==> src/rtl/sevenseg_pkg.sv <==
// sevenseg_pkg
// Shared definitions for the multiplexed seven-segment display path.
//   BCD_W            : width of one packed BCD digit
//   SEG_0..SEG_9     : active-high segment patterns, bit7=a ... bit1=g, bit0=dp
//   SEG_BLANK        : all segments off
//   state_t          : scan FSM states (ST_BLANK dead time, ST_SHOW digit lit)
package sevenseg_pkg;

    localparam int BCD_W = 4;

    localparam logic [7:0] SEG_0     = 8'b1111_1100;
    localparam logic [7:0] SEG_1     = 8'b0110_0000;
    localparam logic [7:0] SEG_2     = 8'b1101_1010;
    localparam logic [7:0] SEG_3     = 8'b1111_0010;
    localparam logic [7:0] SEG_4     = 8'b0110_0110;
    localparam logic [7:0] SEG_5     = 8'b1011_0110;
    localparam logic [7:0] SEG_6     = 8'b1011_1110;
    localparam logic [7:0] SEG_7     = 8'b1110_0000;
    localparam logic [7:0] SEG_8     = 8'b1111_1110;
    localparam logic [7:0] SEG_9     = 8'b1111_0110;
    localparam logic [7:0] SEG_BLANK = 8'b0000_0000;

    typedef enum logic {
        ST_BLANK = 1'b0,
        ST_SHOW  = 1'b1
    } state_t;

endpackage

==> src/rtl/sevenseg_scan_driver_if.sv <==
// sevenseg_scan_driver_if
// Bundles the digit-load side and the display-pin side of the scan driver.
//   digits_in  : packed BCD, digit 0 in [3:0]
//   dp_in      : decimal-point request per digit
//   load       : one-cycle capture strobe
//   seg        : shared segment bus (a..g, dp)
//   dig_en     : one-hot digit enables
//   frame_done : one-cycle pulse at the start of each new frame
// master = digit generator, slave = scan driver.
interface sevenseg_scan_driver_if #(
    parameter int NUM_DIGITS = 4
);
    import sevenseg_pkg::*;

    logic [BCD_W*NUM_DIGITS-1:0] digits_in;
    logic [NUM_DIGITS-1:0]       dp_in;
    logic                        load;
    logic [7:0]                  seg;
    logic [NUM_DIGITS-1:0]       dig_en;
    logic                        frame_done;

    modport master (
        output digits_in, dp_in, load,
        input  seg, dig_en, frame_done
    );

    modport slave (
        input  digits_in, dp_in, load,
        output seg, dig_en, frame_done
    );

endinterface

==> src/rtl/sevenseg_decode.sv <==
// sevenseg_decode
// Combinational BCD to seven-segment decoder (no dp bit).
//   i_bcd  : 4-bit BCD value; 10..15 decode to all segments off
//   o_seg7 : active-high segments, bit6=a ... bit0=g
module sevenseg_decode
    import sevenseg_pkg::*;
(
    input  logic [BCD_W-1:0] i_bcd,
    output logic [6:0]       o_seg7
);

    always_comb begin
        case (i_bcd)
            4'd0:    o_seg7 = SEG_0[7:1];
            4'd1:    o_seg7 = SEG_1[7:1];
            4'd2:    o_seg7 = SEG_2[7:1];
            4'd3:    o_seg7 = SEG_3[7:1];
            4'd4:    o_seg7 = SEG_4[7:1];
            4'd5:    o_seg7 = SEG_5[7:1];
            4'd6:    o_seg7 = SEG_6[7:1];
            4'd7:    o_seg7 = SEG_7[7:1];
            4'd8:    o_seg7 = SEG_8[7:1];
            4'd9:    o_seg7 = SEG_9[7:1];
            default: o_seg7 = SEG_BLANK[7:1];
        endcase
    end

endmodule

==> src/rtl/sevenseg_scan_driver.sv <==
// sevenseg_scan_driver
// Time-multiplexes NUM_DIGITS BCD digits onto one segment bus with a dead-time
// blank at the start of every slot; new values are latched atomically at frame
// boundaries.
//   clk   : system clock
//   rst_n : asynchronous active-low reset
//   bus   : sevenseg_scan_driver_if.slave (digits_in, dp_in, load -> seg, dig_en, frame_done)
// Optional build macro: LEADING_ZERO_BLANK_EN blanks leading zero digits (digit 0 never).
module sevenseg_scan_driver
    import sevenseg_pkg::*;
#(
    parameter int NUM_DIGITS     = 4,
    parameter int REFRESH_DIV    = 12500,
    parameter int BLANK_CYCLES   = 250,
    parameter int SEG_ACTIVE_LOW = 0,
    parameter int DIG_ACTIVE_LOW = 1
) (
    input  logic                  clk,
    input  logic                  rst_n,
    sevenseg_scan_driver_if.slave bus
);

    localparam int CNT_W = (REFRESH_DIV > 1) ? $clog2(REFRESH_DIV) : 1;
    localparam int IDX_W = (NUM_DIGITS > 1) ? $clog2(NUM_DIGITS) : 1;
    localparam logic [CNT_W-1:0] CNT_LAST  = CNT_W'(REFRESH_DIV - 1);
    localparam logic [CNT_W-1:0] CNT_BLANK = CNT_W'(BLANK_CYCLES);
    localparam logic [IDX_W-1:0] IDX_LAST  = IDX_W'(NUM_DIGITS - 1);
    localparam logic [7:0]            SEG_INV = (SEG_ACTIVE_LOW != 0) ? 8'hFF : 8'h00;
    localparam logic [NUM_DIGITS-1:0] DIG_INV = (DIG_ACTIVE_LOW != 0) ? '1 : '0;
    // With no dead time there is no blank phase to start in.
    localparam state_t ST_INIT = (BLANK_CYCLES == 0) ? ST_SHOW : ST_BLANK;

    logic [CNT_W-1:0]            r_cnt;
    logic [IDX_W-1:0]            r_idx;
    state_t                      r_state;
    logic [BCD_W*NUM_DIGITS-1:0] r_active;
    logic [NUM_DIGITS-1:0]       r_active_dp;
    logic [BCD_W*NUM_DIGITS-1:0] r_pend;
    logic [NUM_DIGITS-1:0]       r_pend_dp;
    logic                        r_pend_valid;
    logic [7:0]                  r_seg;
    logic [NUM_DIGITS-1:0]       r_dig;
    logic                        r_bnd_d;
    logic                        r_frame_done;

    logic                        w_wrap;
    logic                        w_boundary;
    logic [CNT_W-1:0]            w_cnt_next;
    state_t                      w_state_next;
    logic [BCD_W-1:0]            w_digit;
    logic                        w_dp;
    logic                        w_blank_sel;
    logic [NUM_DIGITS-1:0]       w_onehot;
    logic [NUM_DIGITS-1:0]       w_lz;
    logic [6:0]                  w_seg7;
    logic [7:0]                  w_seg_next;
    logic [NUM_DIGITS-1:0]       w_dig_next;

    assign w_wrap     = (r_cnt == CNT_LAST);
    assign w_boundary = w_wrap && (r_idx == IDX_LAST);
    assign w_cnt_next = w_wrap ? '0 : r_cnt + 1'b1;

    // Slot counter and digit index
    always_ff @(posedge clk or negedge rst_n) begin
        if (!rst_n) begin
            r_cnt <= '0;
            r_idx <= '0;
        end else begin
            r_cnt <= w_cnt_next;
            if (w_wrap) begin
                r_idx <= (r_idx == IDX_LAST) ? '0 : r_idx + 1'b1;
            end
        end
    end

    // State register
    always_ff @(posedge clk or negedge rst_n) begin
        if (!rst_n) begin
            r_state <= ST_INIT;
        end else begin
            r_state <= w_state_next;
        end
    end

    // Next state looks at the counter value the state will coincide with,
    // so ST_SHOW holds exactly while r_cnt >= BLANK_CYCLES.
    always_comb begin
        w_state_next = r_state;
        case (r_state)
            ST_BLANK: if (w_cnt_next == CNT_BLANK) w_state_next = ST_SHOW;
            ST_SHOW:  if (w_wrap && (BLANK_CYCLES != 0)) w_state_next = ST_BLANK;
            default:  w_state_next = ST_INIT;
        endcase
    end

    // Pending/active shadow registers; active only moves at a frame boundary.
    always_ff @(posedge clk or negedge rst_n) begin
        if (!rst_n) begin
            r_active     <= '0;
            r_active_dp  <= '0;
            r_pend       <= '0;
            r_pend_dp    <= '0;
            r_pend_valid <= 1'b0;
        end else begin
            if (w_boundary) begin
                if (bus.load) begin
                    r_active    <= bus.digits_in;
                    r_active_dp <= bus.dp_in;
                end else if (r_pend_valid) begin
                    r_active    <= r_pend;
                    r_active_dp <= r_pend_dp;
                end
            end
            if (bus.load) begin
                r_pend       <= bus.digits_in;
                r_pend_dp    <= bus.dp_in;
                r_pend_valid <= !w_boundary;
            end else if (w_boundary) begin
                r_pend_valid <= 1'b0;
            end
        end
    end

`ifdef LEADING_ZERO_BLANK_EN
    // w_lz[i] set when digit i and all more-significant digits are zero.
    always_comb begin
        logic v_run;
        v_run = 1'b1;
        w_lz  = '0;
        for (int unsigned k = 0; k + 1 < NUM_DIGITS; k++) begin
            v_run = v_run && (r_active[(NUM_DIGITS-1-k)*BCD_W +: BCD_W] == '0);
            w_lz[NUM_DIGITS-1-k] = v_run;
        end
    end
`else
    assign w_lz = '0;
`endif

    // Select the current digit, its dp, blanking flag and one-hot enable
    always_comb begin
        w_digit     = '0;
        w_dp        = 1'b0;
        w_blank_sel = 1'b0;
        w_onehot    = '0;
        for (int unsigned i = 0; i < NUM_DIGITS; i++) begin
            if (r_idx == IDX_W'(i)) begin
                w_digit     = r_active[i*BCD_W +: BCD_W];
                w_dp        = r_active_dp[i];
                w_blank_sel = w_lz[i];
                w_onehot[i] = 1'b1;
            end
        end
    end

    sevenseg_decode u_decode (
        .i_bcd  (w_digit),
        .o_seg7 (w_seg7)
    );

    always_comb begin
        w_seg_next = SEG_BLANK;
        w_dig_next = '0;
        if (r_state == ST_SHOW) begin
            w_seg_next = {(w_blank_sel ? 7'b0 : w_seg7), w_dp};
            w_dig_next = w_onehot;
        end
    end

    // Output register; frame_done is delayed one extra cycle so it lines up
    // with the first output cycle of digit 0.
    always_ff @(posedge clk or negedge rst_n) begin
        if (!rst_n) begin
            r_seg        <= SEG_INV;
            r_dig        <= DIG_INV;
            r_bnd_d      <= 1'b0;
            r_frame_done <= 1'b0;
        end else begin
            r_seg        <= w_seg_next ^ SEG_INV;
            r_dig        <= w_dig_next ^ DIG_INV;
            r_bnd_d      <= w_boundary;
            r_frame_done <= r_bnd_d;
        end
    end

    assign bus.seg        = r_seg;
    assign bus.dig_en     = r_dig;
    assign bus.frame_done = r_frame_done;

endmodule

==> src/flat_wrapper.sv <==
// flat-port wrapper written by rule: the top's interface ports become plain ports
module sevenseg_scan_driver_flat import sevenseg_pkg::*;
#(
    parameter int NUM_DIGITS     = 4,
    parameter int REFRESH_DIV    = 12500,
    parameter int BLANK_CYCLES   = 250,
    parameter int SEG_ACTIVE_LOW = 0,
    parameter int DIG_ACTIVE_LOW = 1
)
  (clk, rst_n, bus_digits_in, bus_dp_in, bus_load, bus_seg, bus_dig_en, bus_frame_done);
  sevenseg_scan_driver_if #(.NUM_DIGITS(NUM_DIGITS)) bus_i ();
  input  logic clk;
  input  logic rst_n;
  input wire logic [$bits(bus_i.digits_in)-1:0] bus_digits_in;
  input wire logic [$bits(bus_i.dp_in)-1:0] bus_dp_in;
  input wire logic [$bits(bus_i.load)-1:0] bus_load;
  output wire logic [$bits(bus_i.seg)-1:0] bus_seg;
  output wire logic [$bits(bus_i.dig_en)-1:0] bus_dig_en;
  output wire logic [$bits(bus_i.frame_done)-1:0] bus_frame_done;
  assign bus_i.digits_in = bus_digits_in;
  assign bus_i.dp_in = bus_dp_in;
  assign bus_i.load = bus_load;
  assign bus_seg = bus_i.seg;
  assign bus_dig_en = bus_i.dig_en;
  assign bus_frame_done = bus_i.frame_done;
  sevenseg_scan_driver #(.NUM_DIGITS(NUM_DIGITS), .REFRESH_DIV(REFRESH_DIV), .BLANK_CYCLES(BLANK_CYCLES), .SEG_ACTIVE_LOW(SEG_ACTIVE_LOW), .DIG_ACTIVE_LOW(DIG_ACTIVE_LOW)) u_core (.clk(clk), .rst_n(rst_n), .bus(bus_i));
endmodule
==> config.mk <==
export PLATFORM = ihp-sg13g2
export DESIGN_NAME = sevenseg_scan_driver_flat
export DESIGN_NICKNAME = d
export VERILOG_FILES = /design/src/rtl/sevenseg_pkg.sv /design/src/rtl/sevenseg_scan_driver_if.sv /design/src/rtl/sevenseg_decode.sv /design/src/rtl/sevenseg_scan_driver.sv /design/src/flat_wrapper.sv
export SDC_FILE = /design/constraint.sdc
export NUM_CORES = 1
export LEC_CHECK = 0
export ABC_AREA = 1
export CORE_MARGIN = 25
export CORE_UTILIZATION = 30
export CTS_CLUSTER_DIAMETER = 150
export CTS_CLUSTER_SIZE = 7
export DETAILED_ROUTE_END_ITERATION = 8
export DONT_BUFFER_PORTS = 1
export SLEW_MARGIN = 20
export SYNTH_ARGS = -nofsm -noshare
export SYNTH_HDL_FRONTEND = slang
export SYNTH_SLANG_ARGS = --single-unit
==> constraint.sdc <==
create_clock -name clk -period 1.5 [get_ports clk]
set_input_delay 0.3 -clock clk [delete_from_list [all_inputs] [get_ports clk]]
set_output_delay 0.3 -clock clk [all_outputs]
set_load 0.005 [all_outputs]
Yosys cells after proc, flatten, opt, wreduce, memory -nomap -nowiden
Memory sizes are Yosys's and may differ from the RTL's.
Index checks and enable logic that the tools add are counted.
{"block": "word_totals", "mem_count": 1, "reg_bits": 72, "rom_bits": 112, "latchBits": 0, "word_cells": 53, "output_inout_bits": 13, "inputBits": 23, "mem_bits_rw": 0}
{"block": "classes", "shift": 0, "reduce_logical": 6, "addsub": 2, "n_bitwise": 2, "order_cmp": 0, "muxes": 25, "multipliers": 0, "n_eq_ne": 5, "n_div": 0}
{"memory": "(name not given)", "words": 16, "word_bits": 7, "read_ports": 1, "rd_ports_with_merged_regs": 0, "write_ports": 0, "line": "sevenseg_decode.sv:13", "rtl": "case (i_bcd)"}
{"operator": "2-to-1 mux 16 bit", "count": 2}
{"operator": "2-to-1 mux 4 bit", "count": 7}
{"operator": "adder 14 x 1 -> 14 bit, second input constant", "count": 1}
{"operator": "== test 14 bit, second input constant", "count": 1}
{"operator": "== test 14 x 8 -> 1 bit, second input constant", "count": 1}
{"operator": "2-to-1 mux 14 bit", "count": 1}
{"operator": "2-to-1 mux 1 bit", "count": 12}
{"operator": "2-to-1 mux 8 bit", "count": 1}
{"operator": "== test 2 bit, second input constant", "count": 2}
{"operator": "inverter 4 bit", "count": 1}
{"operator": "nonzero test 2 bit", "count": 2}
{"operator": "adder 2 x 1 -> 2 bit, second input constant", "count": 1}
{"operator": "== test 2 x 1 -> 1 bit, second input constant", "count": 1}
{"operator": "logical NOT 2 bit", "count": 1}
{"operator": "2-to-1 mux 2 bit", "count": 1}
{"operator": "case mux 1 bit (2 select lines)", "count": 1}
{"operator": "AND reduction 2 bit", "count": 1}
{"operator": "logical AND 1 bit", "count": 1}
{"operator": "logical NOT 1 bit", "count": 1}
{"operator": "inverter 1 bit", "count": 1}

Depth between registers and ports, before layout
Gate-level depths: netlist of run 1.
An unclocked memory read counts as a cell.
{"block": "logic_depth", "depth_word": 7, "depth_mapped": 13, "mapped_depth_nobuf": 13}

Hierarchy
From an unflattened synthesis of run 1, not the netlist that was laid out.
{"block": "hier_totals", "hier_cells": 381, "hier_area_um2": 5970.9}
{"mod": "sevenseg_scan_driver", "cells_per_inst": 358, "area_each_um2": 5713.3, "n_inst": 1, "seq_area_each_um2": 3527.2}
{"mod": "sevenseg_decode", "cells_per_inst": 23, "area_each_um2": 257.6, "n_inst": 1, "seq_area_each_um2": 0.0}

Worst setup path after synthesis of run 1
Ideal clock, no wire load.
{"block": "synth_path", "kind": "flip-flop to flip-flop", "from": "register u_core.r_cnt[2]", "to": "register u_core.r_state", "path_slack_ns": 0.173, "path_stages_with_launch": 12, "synth_period_minus_slack_ns": 1.327, "n_path_buf": 0, "arrival_ns": 1.208, "setup_time_ns": 0.119, "required_ns": 1.381, "cell_sequence": "dfrbpq_1 -> nand3_1 -> nor3_2 -> nand4_1 -> nor3_2 -> nand3_1 -> nor2_1 -> nand2_1 -> nand2_1 -> nor2_1 -> nor2b_1 -> nor2b_1"}
{"block": "synth_between", "elab_chain_cells": 5, "elab_cells_between_ends": 7, "cone_classes": "add/sub (1); eq/ne (2); mux (4)"}
{"element": "start, declared", "line": "sevenseg_scan_driver.sv:33", "rtl": "logic [CNT_W-1:0] r_cnt;"}
{"element": "start signal, assigned", "line": "sevenseg_scan_driver.sv:69", "rtl": "r_cnt <= w_cnt_next;"}
{"element": "adder 14 x 1 -> 14 bit or == test 14 bit (tied branches)", "line": "sevenseg_scan_driver.sv:61, sevenseg_scan_driver.sv:59"}
{"element": "2-to-1 mux 14 bit", "line": "sevenseg_scan_driver.sv:61", "rtl": "assign w_cnt_next = w_wrap ? '0 : r_cnt + 1'b1;"}
{"element": "== test 14 x 8 -> 1 bit", "line": "sevenseg_scan_driver.sv:90", "rtl": "ST_BLANK: if (w_cnt_next == CNT_BLANK) w_state_next = ST_SHOW;"}
{"element": "2-to-1 mux 1 bit", "line": "sevenseg_scan_driver.sv:90"}
{"element": "case mux 1 bit (2 select lines) *", "line": "sevenseg_scan_driver.sv:89", "rtl": "case (r_state)"}
{"element": "named net u_core.w_state_next", "line": "sevenseg_scan_driver.sv:49", "rtl": "state_t w_state_next;"}
{"element": "end signal, assigned", "line": "sevenseg_scan_driver.sv:81", "rtl": "r_state <= w_state_next;"}
{"element": "end, declared", "line": "sevenseg_scan_driver.sv:35", "rtl": "state_t r_state;"}
Mark *: on every way through the listed nets, which the timed path passes. The rest lies on a longest branch.
A chain may end at the register's enable or synchronous reset.

Worst setup path after layout of run 1
{"block": "layout_path", "from": "register u_core.r_cnt[1]", "to": "register u_core.r_state"}
The elaborated chain is that of the path after synthesis.

==> results.yml, run 1 <==
outcome:
  status: "finished, violations left"
  violations: "fanout limit, setup timing"
die:
  nWellTaps: 0
  die_y_um: 188
  io_pins: 36
  dieWidth_um: 188
  core-area_mm2: 0.0187
  rows: 36
  die-area_mm2: 0.0354
  start_util: 0.306
clocking:
  clockBufferDepth: 2
  cts.htree.levels: 4
  cts_inserted_buffers: 17
  cts_tree: "built"
  cts_hold_buf: 0
  clock-sinks: 72
  path_clk_slew_ns: 0.03
  clk_latency_ns: 0.33
  cts_root_buf: "buf_4"
sta:
  tightest_slew_ns: 0.239
  setup_viol: 1
  setup_slack_ns: -0.0310
  drv_fanout: 1
  final.setup.tns_ns: -0.0310
  finalCritPeriodShare: 1.02
  fin_crit_ns: 1.53
  rsz0062_at_grt: "true"
  hold_viol_final: 0
  maxSlewViolCount: 0
  slew_headroom: 0.905
  skew_ns: 0.00247
  fmax_mhz: 653
  whs_ns: 0.0711
worst_setup_path:
  cpPeakStageDelay_ns: 0.23
  cpMaxStageDelayCell: "nand4_1"
  critPathTopFamily: "simple AND/OR/NAND/NOR gates"
  end_kind: "flip-flop"
  critPathLaunchType: "flip-flop"
  cp_cell_sequence: "nand3_1 > nor3_2 > nand4_1 > nor3_2 > nand4_1 > nand2_1 > nand2_2 > nor2_2 > nor2b_1 > nor2b_1"
  crit_arrival_ns: 1.74
  crit_required_ns: 1.71
  cp_max_fo: 5
  path_buf_inv: 0
  crit_type: "reg -> reg"
yosys:
  synthDistinctLibCells: 24
  synth.largest_area_cell: "dfrbpq_1"
  syn_avg_cell_area_um2: 16.2
  synth_area_leaders: "dfrbpq_1 62%, nand2_1 9.0%, inv_1 6.6%"
  ys_warn_count: 1
  synth_ff_type: "dfrbpq_1"
  yosys.area.top_type_share: 0.615
  syn_area_mm2: 0.00573
  synth_nets: 376
  seq_area_frac_synth: 0.615
  synth_cells: 353
  ys_seq_elements: 72
drt:
  dr_wl_metal3_mm: 4.24
  drtIter0Drc: 89
  ant_nets: 0
  wirelength_mm: 9.18
  metal2_length_mm: 4.85
  wl_metal4_um: 73
  drtPass1Iterations: 6
  dr_total_vias: 2217
  routed_via_density: 5.73
  drc: 0
  routedWlPerCell_um: 23.7
place:
  gp_congestion: 0.469
  port_buffers: 0
  place_inst: 356
  post-dp-hpwl_mm: 6.71
  place_area_mm2: 0.00574
cells_and_area:
  fin_area_mm2: 0.00624
  finalNonFillerCells: 387
  final_common_cell: "inv_1"
  drive_gt1_frac: 0.0827
  final_cell_mix: "78 x inv_1, 69 x dfrbpq_1, 67 x nand2_1"
  antenna_cells: 0
  finalNetCount: 404
  syn_to_final_growth_pct: 8.93
global_route:
  gr-total-overflow: 0
  antenna_found_initial: 0
  grt_pass1_wl_mm: 14.6
  grt_use_total: 0.0363
  grt_pass1_vias: 2361
  grt_max_degree: 73
flow_run:
  drv_cap: 0
power:
  ir_drop_mv: 4.33
  p_per_area_mw_per_mm2: 645
  leakage_uw: 0.806
min_path:
  hp-class: "in -> async"
## worst reg2reg max path, delay by kind of cell (launching register included)
family,cells,stage delay [ns]
and+or+nand+nor,10,1.21
DFF,1,0.20
## routing by layer
metal | vias up | GRT usage | part of all wire
Metal1 | 1219 | - | -
Metal4 | 2 | 0 | 0.0080
Metal5 | - | 0 | 0.0014
Metal3 | 22 | 0.0628 | 0.46
Metal2 | 974 | 0.0848 | 0.53
## layout make-up
class                           instances  area [µm²]
Timing Repair Buffer                   19         143
Clock inverter                          8        43.5
Clock buffer                           17         392
Sequential cell                        72        3530
Multi-Input combinational cell        201        1750
Inverter                               70         381
Fill cell                            1221       12500
## power by group
group          internal, µW  switching, µW
clock                   819            520
combinational          16.6           33.6
sequential             2630           7.41
## sequential cells by signal (all words and copies together), names as in the netlist
register               cells
u_core.bus.seg             8
u_core.r_idx               2
u_core.r_cnt              14
u_core.r_active_dp         4
u_core.r_pend             16
u_core.bus.dig_en          4
u_core.r_pend_valid        1
u_core.bus.frame_done      1
u_core.r_pend_dp           4
u_core.r_state             1
u_core.r_bnd_d             1
u_core.r_active           16
## through the flow
stage | worst slack (ns) | utilization | total power [µW]
floorplan | 0.173 | - | 2700
detailed placement | 0.0577 | 0.306 | 2710
global route | -0.169 | 0.333 | 4140
global placement | 0.0961 | 0.306 | 2710
CTS | 0.0390 | 0.329 | 4050
finish | -0.0310 | 0.333 | 4020
## final timing paths
check                                   from                     to  slack, ns  cells past startpoint
hold reg to reg               u_core.r_bnd_d  u_core.bus.frame_done       0.20                      0
min in group clk           bus_digits_in[14]      u_core.r_pend[14]       0.15                      4
hold / removal                         rst_n    u_core.r_pend_dp[2]       0.07                      0
max in group asynchronous              rst_n      u_core.bus.seg[6]       1.38                      0
setup / recovery             u_core.r_cnt[1]         u_core.r_state      -0.03                     10
setup reg to reg             u_core.r_cnt[1]         u_core.r_state      -0.03                     10
## cells by family (layout without fill, tap and decap cells)
group / Yosys count / in the layout / synth area share
AO/OA/AOI/OAI: 62 / 62 / 0.100
XOR/XNOR: 6 / 6 / 0.0152
buffers and inverters: 80 / 114 / 0.0823
flip-flops: 72 / 72 / 0.615
AND/OR/NAND/NOR: 133 / 133 / 0.187
## repair_timing
| action | in CTS | in global routing |
|---|---|---|
| setup buffers | 0 | 6 |
| endpoints found under the setup margin | 0 | 2 |
| endpoints found under the hold margin | 0 | 0 |
| resized for setup | 0 | 8 |
## synthesized netlist by cell type, types with 2 or more instances
master    count
and2_1        3
nor3_1        6
nor2b_1       4
nor2_1       27
xnor2_1       4
nand4_1       4
nand2_1      71
xor2_1        2
inv_1        70
a22oi_1       7
nand3_1       8
nor3_2        2
and3_1        3
buf_1         6
buf_2         2
o21ai_1      24
buf_4         2
dfrbpq_1     72
a21oi_1      31
(Power assumes the default switching activity.)
==> run 2: changes to the inputs <==
--- a/config.mk
+++ b/config.mk
@@ -6,12 +6,15 @@
 export NUM_CORES = 1
 export LEC_CHECK = 0
 export ABC_AREA = 1
+export CELL_PAD_IN_SITES_DETAIL_PLACEMENT = 1
+export CELL_PAD_IN_SITES_GLOBAL_PLACEMENT = 1
 export CORE_MARGIN = 25
 export CORE_UTILIZATION = 30
 export CTS_CLUSTER_DIAMETER = 150
 export CTS_CLUSTER_SIZE = 7
 export DETAILED_ROUTE_END_ITERATION = 8
 export DONT_BUFFER_PORTS = 1
+export PLACE_DENSITY_LB_ADDON = 0.1
 export SLEW_MARGIN = 20
 export SYNTH_ARGS = -nofsm -noshare
 export SYNTH_HDL_FRONTEND = slang
==> constraint.sdc (replaced) <==
create_clock -name clk -period 1.5 [get_ports clk]
set_input_delay 0.3 -clock clk [delete_from_list [all_inputs] [get_ports clk]]
set_output_delay 0.3 -clock clk [all_outputs]
set_load 0.01 [all_outputs]
==> results.yml, run 2 (synthesis results as in run 1) <==
outcome:
  status: "finished, violations left"
  violations: "fanout limit, setup timing"
drt:
  drtPass1Iterations: 4
  routedWlPerCell_um: 26.6
  drc: 0
  wirelength_mm: 10.4
  metal2_length_mm: 5.69
  wl_metal4_um: 97
  routed_via_density: 5.86
  ant_nets: 0
  dr_wl_metal3_mm: 4.64
  dr_total_vias: 2299
  drtIter0Drc: 55
power:
  switching_power_uw: 584
  leakage_uw: 0.766
  power.total_uw: 4050
  pwr-share-seq: 0.651
  p_clk_frac: 0.336
  intPower_uw: 3460
  power_frac_comb: 0.013
  p_per_area_mw_per_mm2: 640
  swShare: 0.144
  ir_drop_mv: 8.42
sta:
  drv_fanout: 1
  setup_viol: 1
  tightest_slew_ns: 0.243
  final.setup.tns_ns: -0.0278
  setup_slack_ns: -0.0278
  finalCritPeriodShare: 1.02
  slew_headroom: 0.903
  hold_viol_final: 0
  maxSlewViolCount: 0
  skew_ns: 0.00407
  fmax_mhz: 655
  rsz0062_at_grt: "true"
  fin_crit_ns: 1.53
global_route:
  antenna_found_initial: 0
  gr-total-overflow: 0
  grt_pass1_vias: 2466
  grt_use_total: 0.0412
  grt_max_degree: 73
  grt_pass1_wl_mm: 16.4
die:
  start_util: 0.306
  die_y_um: 188
  dieWidth_um: 188
  rows: 36
  die-area_mm2: 0.0354
  core-area_mm2: 0.0187
  io_pins: 36
  nWellTaps: 0
cells_and_area:
  final_common_cell: "inv_1"
  syn_to_final_growth_pct: 10.3
  top_regs: "u_core.r_active x16, u_core.r_pend x16, u_core.r_cnt x14"
  fin_util: 0.337
  finalNetCount: 409
  final_cell_mix: "78 x inv_1, 69 x dfrbpq_1, 66 x nand2_1"
  drive_gt1_frac: 0.0995
  antenna_cells: 0
clocking:
  clock-sinks: 72
  cts_root_buf: "buf_4"
  cts_tree: "built"
  clockBufferDepth: 2
  path_clk_slew_ns: 0.03
  clk_latency_ns: 0.33
  cts.htree.levels: 4
  cts_inserted_buffers: 17
place:
  gp_congestion: 0.472
  post-dp-hpwl_mm: 7.45
  port_buffers: 0
worst_setup_path:
  r2r_slack_ns: -0.03
  cp_max_fo: 4
  crit_required_ns: 1.71
  reg2reg_depth: 12
  end_kind: "flip-flop"
  critPathLaunchType: "flip-flop"
  cpPeakStageDelay_ns: 0.21
  crit_type: "reg -> reg"
  cp_cell_sequence: "nand3_1 > nor3_2 > nand4_1 > nor3_2 > buf_1 > nand3_1 > nand2_1 > nand2_1 > nand2_2 > nor2_2 > nor2b_1 > nor2b_1"
  crit_arrival_ns: 1.74
  cpMaxStageDelayCell: "dfrbpq_2"
min_path:
  hp-class: "in -> async"
flow_run:
  drv_cap: 0
-- run 2: cell count changes in the layout (fill, tap and decap cells not counted) --
cell / delta
nor4_1: -1
buf_4: +1
nor3_2: +1
nor2_1: -3
nand2_1: -1
nor4_2: +1
nand2_2: +1
nor2_2: +3
buf_1: +4
nor3_1: -1
-- run 2: final timing paths --
kind	start	to
max in group asynchronous	rst_n	u_core.r_cnt[10]
min in group clk	bus_dp_in[2]	u_core.r_pend_dp[2]
worst min register to register	u_core.r_bnd_d	u_core.bus.frame_done
worst max-delay path	u_core.r_cnt[2]	u_core.r_state
worst min-delay path	rst_n	u_core.r_pend[11]
worst max register to register	u_core.r_cnt[2]	u_core.r_state
-- run 2: repair_timing --
action / 4_1_cts / 5_1_grt
hold buffers: 0 / 0
setup endpoints to repair: 1 / 13
resized for setup: 1 / 13
setup buffers: 0 / 6
pin swaps: 0 / 5
-- run 2: critical path, delay by kind of cell, from the launching register on --
family | cells | cell delay [ns]
buffers and inverters | 1 | 0.11
and+or+nand+nor | 11 | 1.10
DFF | 1 | 0.21
-- run 2: layer usage --
layer	track usage	vias up	part of all wire
Metal4	0	0	0.0093
Metal3	0.0682	17	0.45
Metal5	0	-	0
Metal1	-	1237	-
Metal2	0.0998	1045	0.55
-- run 2: final cells by class --
type | count | area, µm²
Timing Repair Buffer | 24 | 187
Clock buffer | 17 | 392
Fill cell | 1356 | 12400
Clock inverter | 8 | 43.5
Sequential cell | 72 | 3530
Inverter | 70 | 381
Multi-Input combinational cell | 201 | 1780
-- run 2: metrics by stage --
step | cell area (µm²) | setup slack, ns | std cells | hold slack (ns)
2_1_floorplan | 5730 | 0.173 | 353 | 0.184
3_3_place_gp | 5780 | -0.00913 | 361 | 0.186
3_5_place_dp | 5780 | -0.0164 | 361 | 0.185
4_1_cts | 6220 | 0.0136 | 386 | 0.0994
5_1_grt | 6320 | -0.147 | 392 | 0.0711
6_report | 6320 | -0.0278 | 392 | 0.0772
-- run 2: power by group through the flow --
stage	Clock, µW	Sequential [µW]	Combinational (µW)
floorplan	0	2660	42.0
global placement	0	2660	52.5
detailed placement	0	2660	54.5
finish	1360	2630	52.0
global route	1490	2630	64.3
CTS	1410	2630	54.9
==> run 3: changes to the inputs <==
--- a/config.mk
+++ b/config.mk
@@ -5,7 +5,6 @@
 export SDC_FILE = /design/constraint.sdc
 export NUM_CORES = 1
 export LEC_CHECK = 0
-export ABC_AREA = 1
 export CELL_PAD_IN_SITES_DETAIL_PLACEMENT = 1
 export CELL_PAD_IN_SITES_GLOBAL_PLACEMENT = 1
 export CORE_MARGIN = 25
==> results.yml, run 3 <==
cells_and_area:
  final_cell_mix: "72 x dfrbpq_1, 41 x mux2_1, 21 x inv_1"
  final_common_cell: "dfrbpq_1"
  antenna_cells: 0
  finalNonFillerCells: 255
  finalNetCount: 272
  drive_gt1_frac: 0.0980
  top_regs: "u_core.r_active x16, u_core.r_pend x16, u_core.r_cnt x14"
  syn_to_final_growth_pct: 8.14
sta:
  tightest_slew_ns: 0.324
  rsz0062_at_grt: "false"
  skew_ns: 0.00458
  fin_crit_ns: 1.33
  finalCritPeriodShare: 0.886
  drv_fanout: 1
  whs_ns: 0.0830
  setup_viol: 0
  final.setup.tns_ns: 0
  fmax_mhz: 752
  maxSlewViolCount: 0
  slew_headroom: 0.871
  hold_viol_final: 0
worst_setup_path:
  cp_max_fo: 8
  crit_arrival_ns: 1.54
  critPathLaunchType: "flip-flop"
  end_kind: "flip-flop"
  crit_required_ns: 1.71
  crit_type: "reg -> reg"
drt:
  routedWlPerCell_um: 34.5
  dr_wl_metal3_mm: 4.47
  wirelength_mm: 8.81
  drtPass1Iterations: 4
  drtIter0Drc: 53
  ant_nets: 0
  dr_total_vias: 1702
  routed_via_density: 6.67
  wl_metal4_um: 92
  metal2_length_mm: 4.25
  drc: 0
clocking:
  clk_latency_ns: 0.33
  cts_inserted_buffers: 17
  cts_resized: 0
  cts_hold_buf: 0
  cts_tree: "built"
  clock-sinks: 72
  path_clk_slew_ns: 0.03
  cts_root_buf: "buf_4"
  cts_setup_buffers: 0
  clockBufferDepth: 2
  cts.htree.levels: 4
yosys:
  yosys.area.top_type_share: 0.635
  ys_warn_count: 1
  synth.most_common_cell: "dfrbpq_1"
  synth_nets: 248
  syn_area_mm2: 0.00555
  seq_area_frac_synth: 0.635
  synth_area_leaders: "dfrbpq_1 64%, mux2_1 13%, mux4_1 3.4%"
  synthDistinctLibCells: 28
  ys_seq_elements: 72
  synth_cells: 225
  synth_ff_type: "dfrbpq_1"
  syn_avg_cell_area_um2: 24.7
  netlist_top_cells_count: "72 x dfrbpq_1, 41 x mux2_1, 14 x nor2_1, 13 x inv_1, 12 x xnor2_1"
  synth.largest_area_cell: "dfrbpq_1"
global_route:
  grt_pass1_vias: 1973
  grt_use_total: 0.0378
  gr-total-overflow: 0
  grt_pass1_wl_mm: 13.7
  antenna_found_initial: 0
  grt_max_degree: 73
power:
  pwr-share-seq: 0.654
  power_frac_comb: 0.012
  intPower_uw: 3480
  switching_power_uw: 552
  p_clk_frac: 0.334
  p_per_area_mw_per_mm2: 671
  ir_drop_mv: 6.12
  leakage_uw: 0.761
  swShare: 0.137
die:
  core-area_mm2: 0.0179
  start_util: 0.310
  io_pins: 36
  die-area_mm2: 0.0346
  nWellTaps: 0
  rows: 35
  die_y_um: 186
  dieWidth_um: 186
outcome:
  violations: "fanout limit"
  status: "finished, violations left"
place:
  post-dp-hpwl_mm: 6.10
  gp_congestion: 0.498
  port_buffers: 0
  place_inst: 230
flow_run:
  drv_cap: 0
min_path:
  hp-class: "in -> async"
[run 3: cell count changes after synthesis, sizes merged, moves of 5 or more]
cell   delta
a22oi     -6
o21ai    -22
mux4      +5
nand2    -64
nor2     -14
a21oi    -26
inv      -57
xnor2     +8
mux2     +41
[run 3: critical path, stage by stage (launching register included)]
cell	delay, ns
dfrbpq_1	0.23
nor2_1	0.12
nand4_1	0.22
nor4_2	0.22
buf_8	0.13
buf_4	0.13
mux2_1	0.17
[run 3: layout make-up]
type                            instances  area [µm²]
Multi-Input combinational cell        134        1860
Clock inverter                          8        43.5
Fill cell                            1180       11900
Inverter                               13        70.8
Timing Repair Buffer                   11         107
Sequential cell                        72        3530
Clock buffer                           17         392
[run 3: per-layer routing]
layer   global-route usage  vias up  part of all wire
Metal3              0.0693       11              0.51
Metal2              0.0829      784              0.48
Metal5                   0        -                 0
Metal1                   -      907                 -
Metal4                   0        0             0.010
[run 3: through the flow]
| stage | utilization | worst slack [ns] | total power (µW) | cell area (µm²) |
|---|---|---|---|---|
| finish | 0.335 | 0.171 | 4030 | 6000 |
| global route | 0.335 | 0.0494 | 4160 | 6000 |
| CTS | 0.335 | 0.158 | 4070 | 6000 |
| detailed placement | 0.311 | 0.172 | 2710 | 5570 |
| global placement | 0.311 | 0.194 | 2710 | 5570 |
| floorplan | - | 0.337 | 2700 | 5550 |
[run 3: cell families (layout without fill, tap and decap cells)]
kind of cell,count (synthesis),in the layout,synth area share
buf+inv,19,49,0.0291
flops,72,72,0.635
mux,46,46,0.168
compound gates,10,10,0.0186
simple gates,63,63,0.109
xor+xnor,15,15,0.0392
[run 3: final timing paths]
path | from | to | slack [ns] | cells after the start
max | u_core.r_cnt[9] | u_core.r_active[15] | 0.17 | 6
min | rst_n | u_core.r_cnt[8] | 0.08 | 0
max reg2reg | u_core.r_cnt[9] | u_core.r_active[15] | 0.17 | 6
min reg2reg | u_core.r_bnd_d | u_core.bus.frame_done | 0.19 | 0
max in group asynchronous | rst_n | u_core.bus.frame_done | 1.35 | 0
min in group clk | bus_digits_in[1] | u_core.r_pend[1] | 0.11 | 1
[run 3: power by group through the flow]
stage               sequential, µW  combinational [µW]  clock (µW)
global route                  2640                54.2        1470
finish                        2640                47.8        1350
CTS                           2630                48.9        1390
detailed placement            2660                49.1           0
floorplan                     2660                45.4           0
global placement              2660                49.8           0
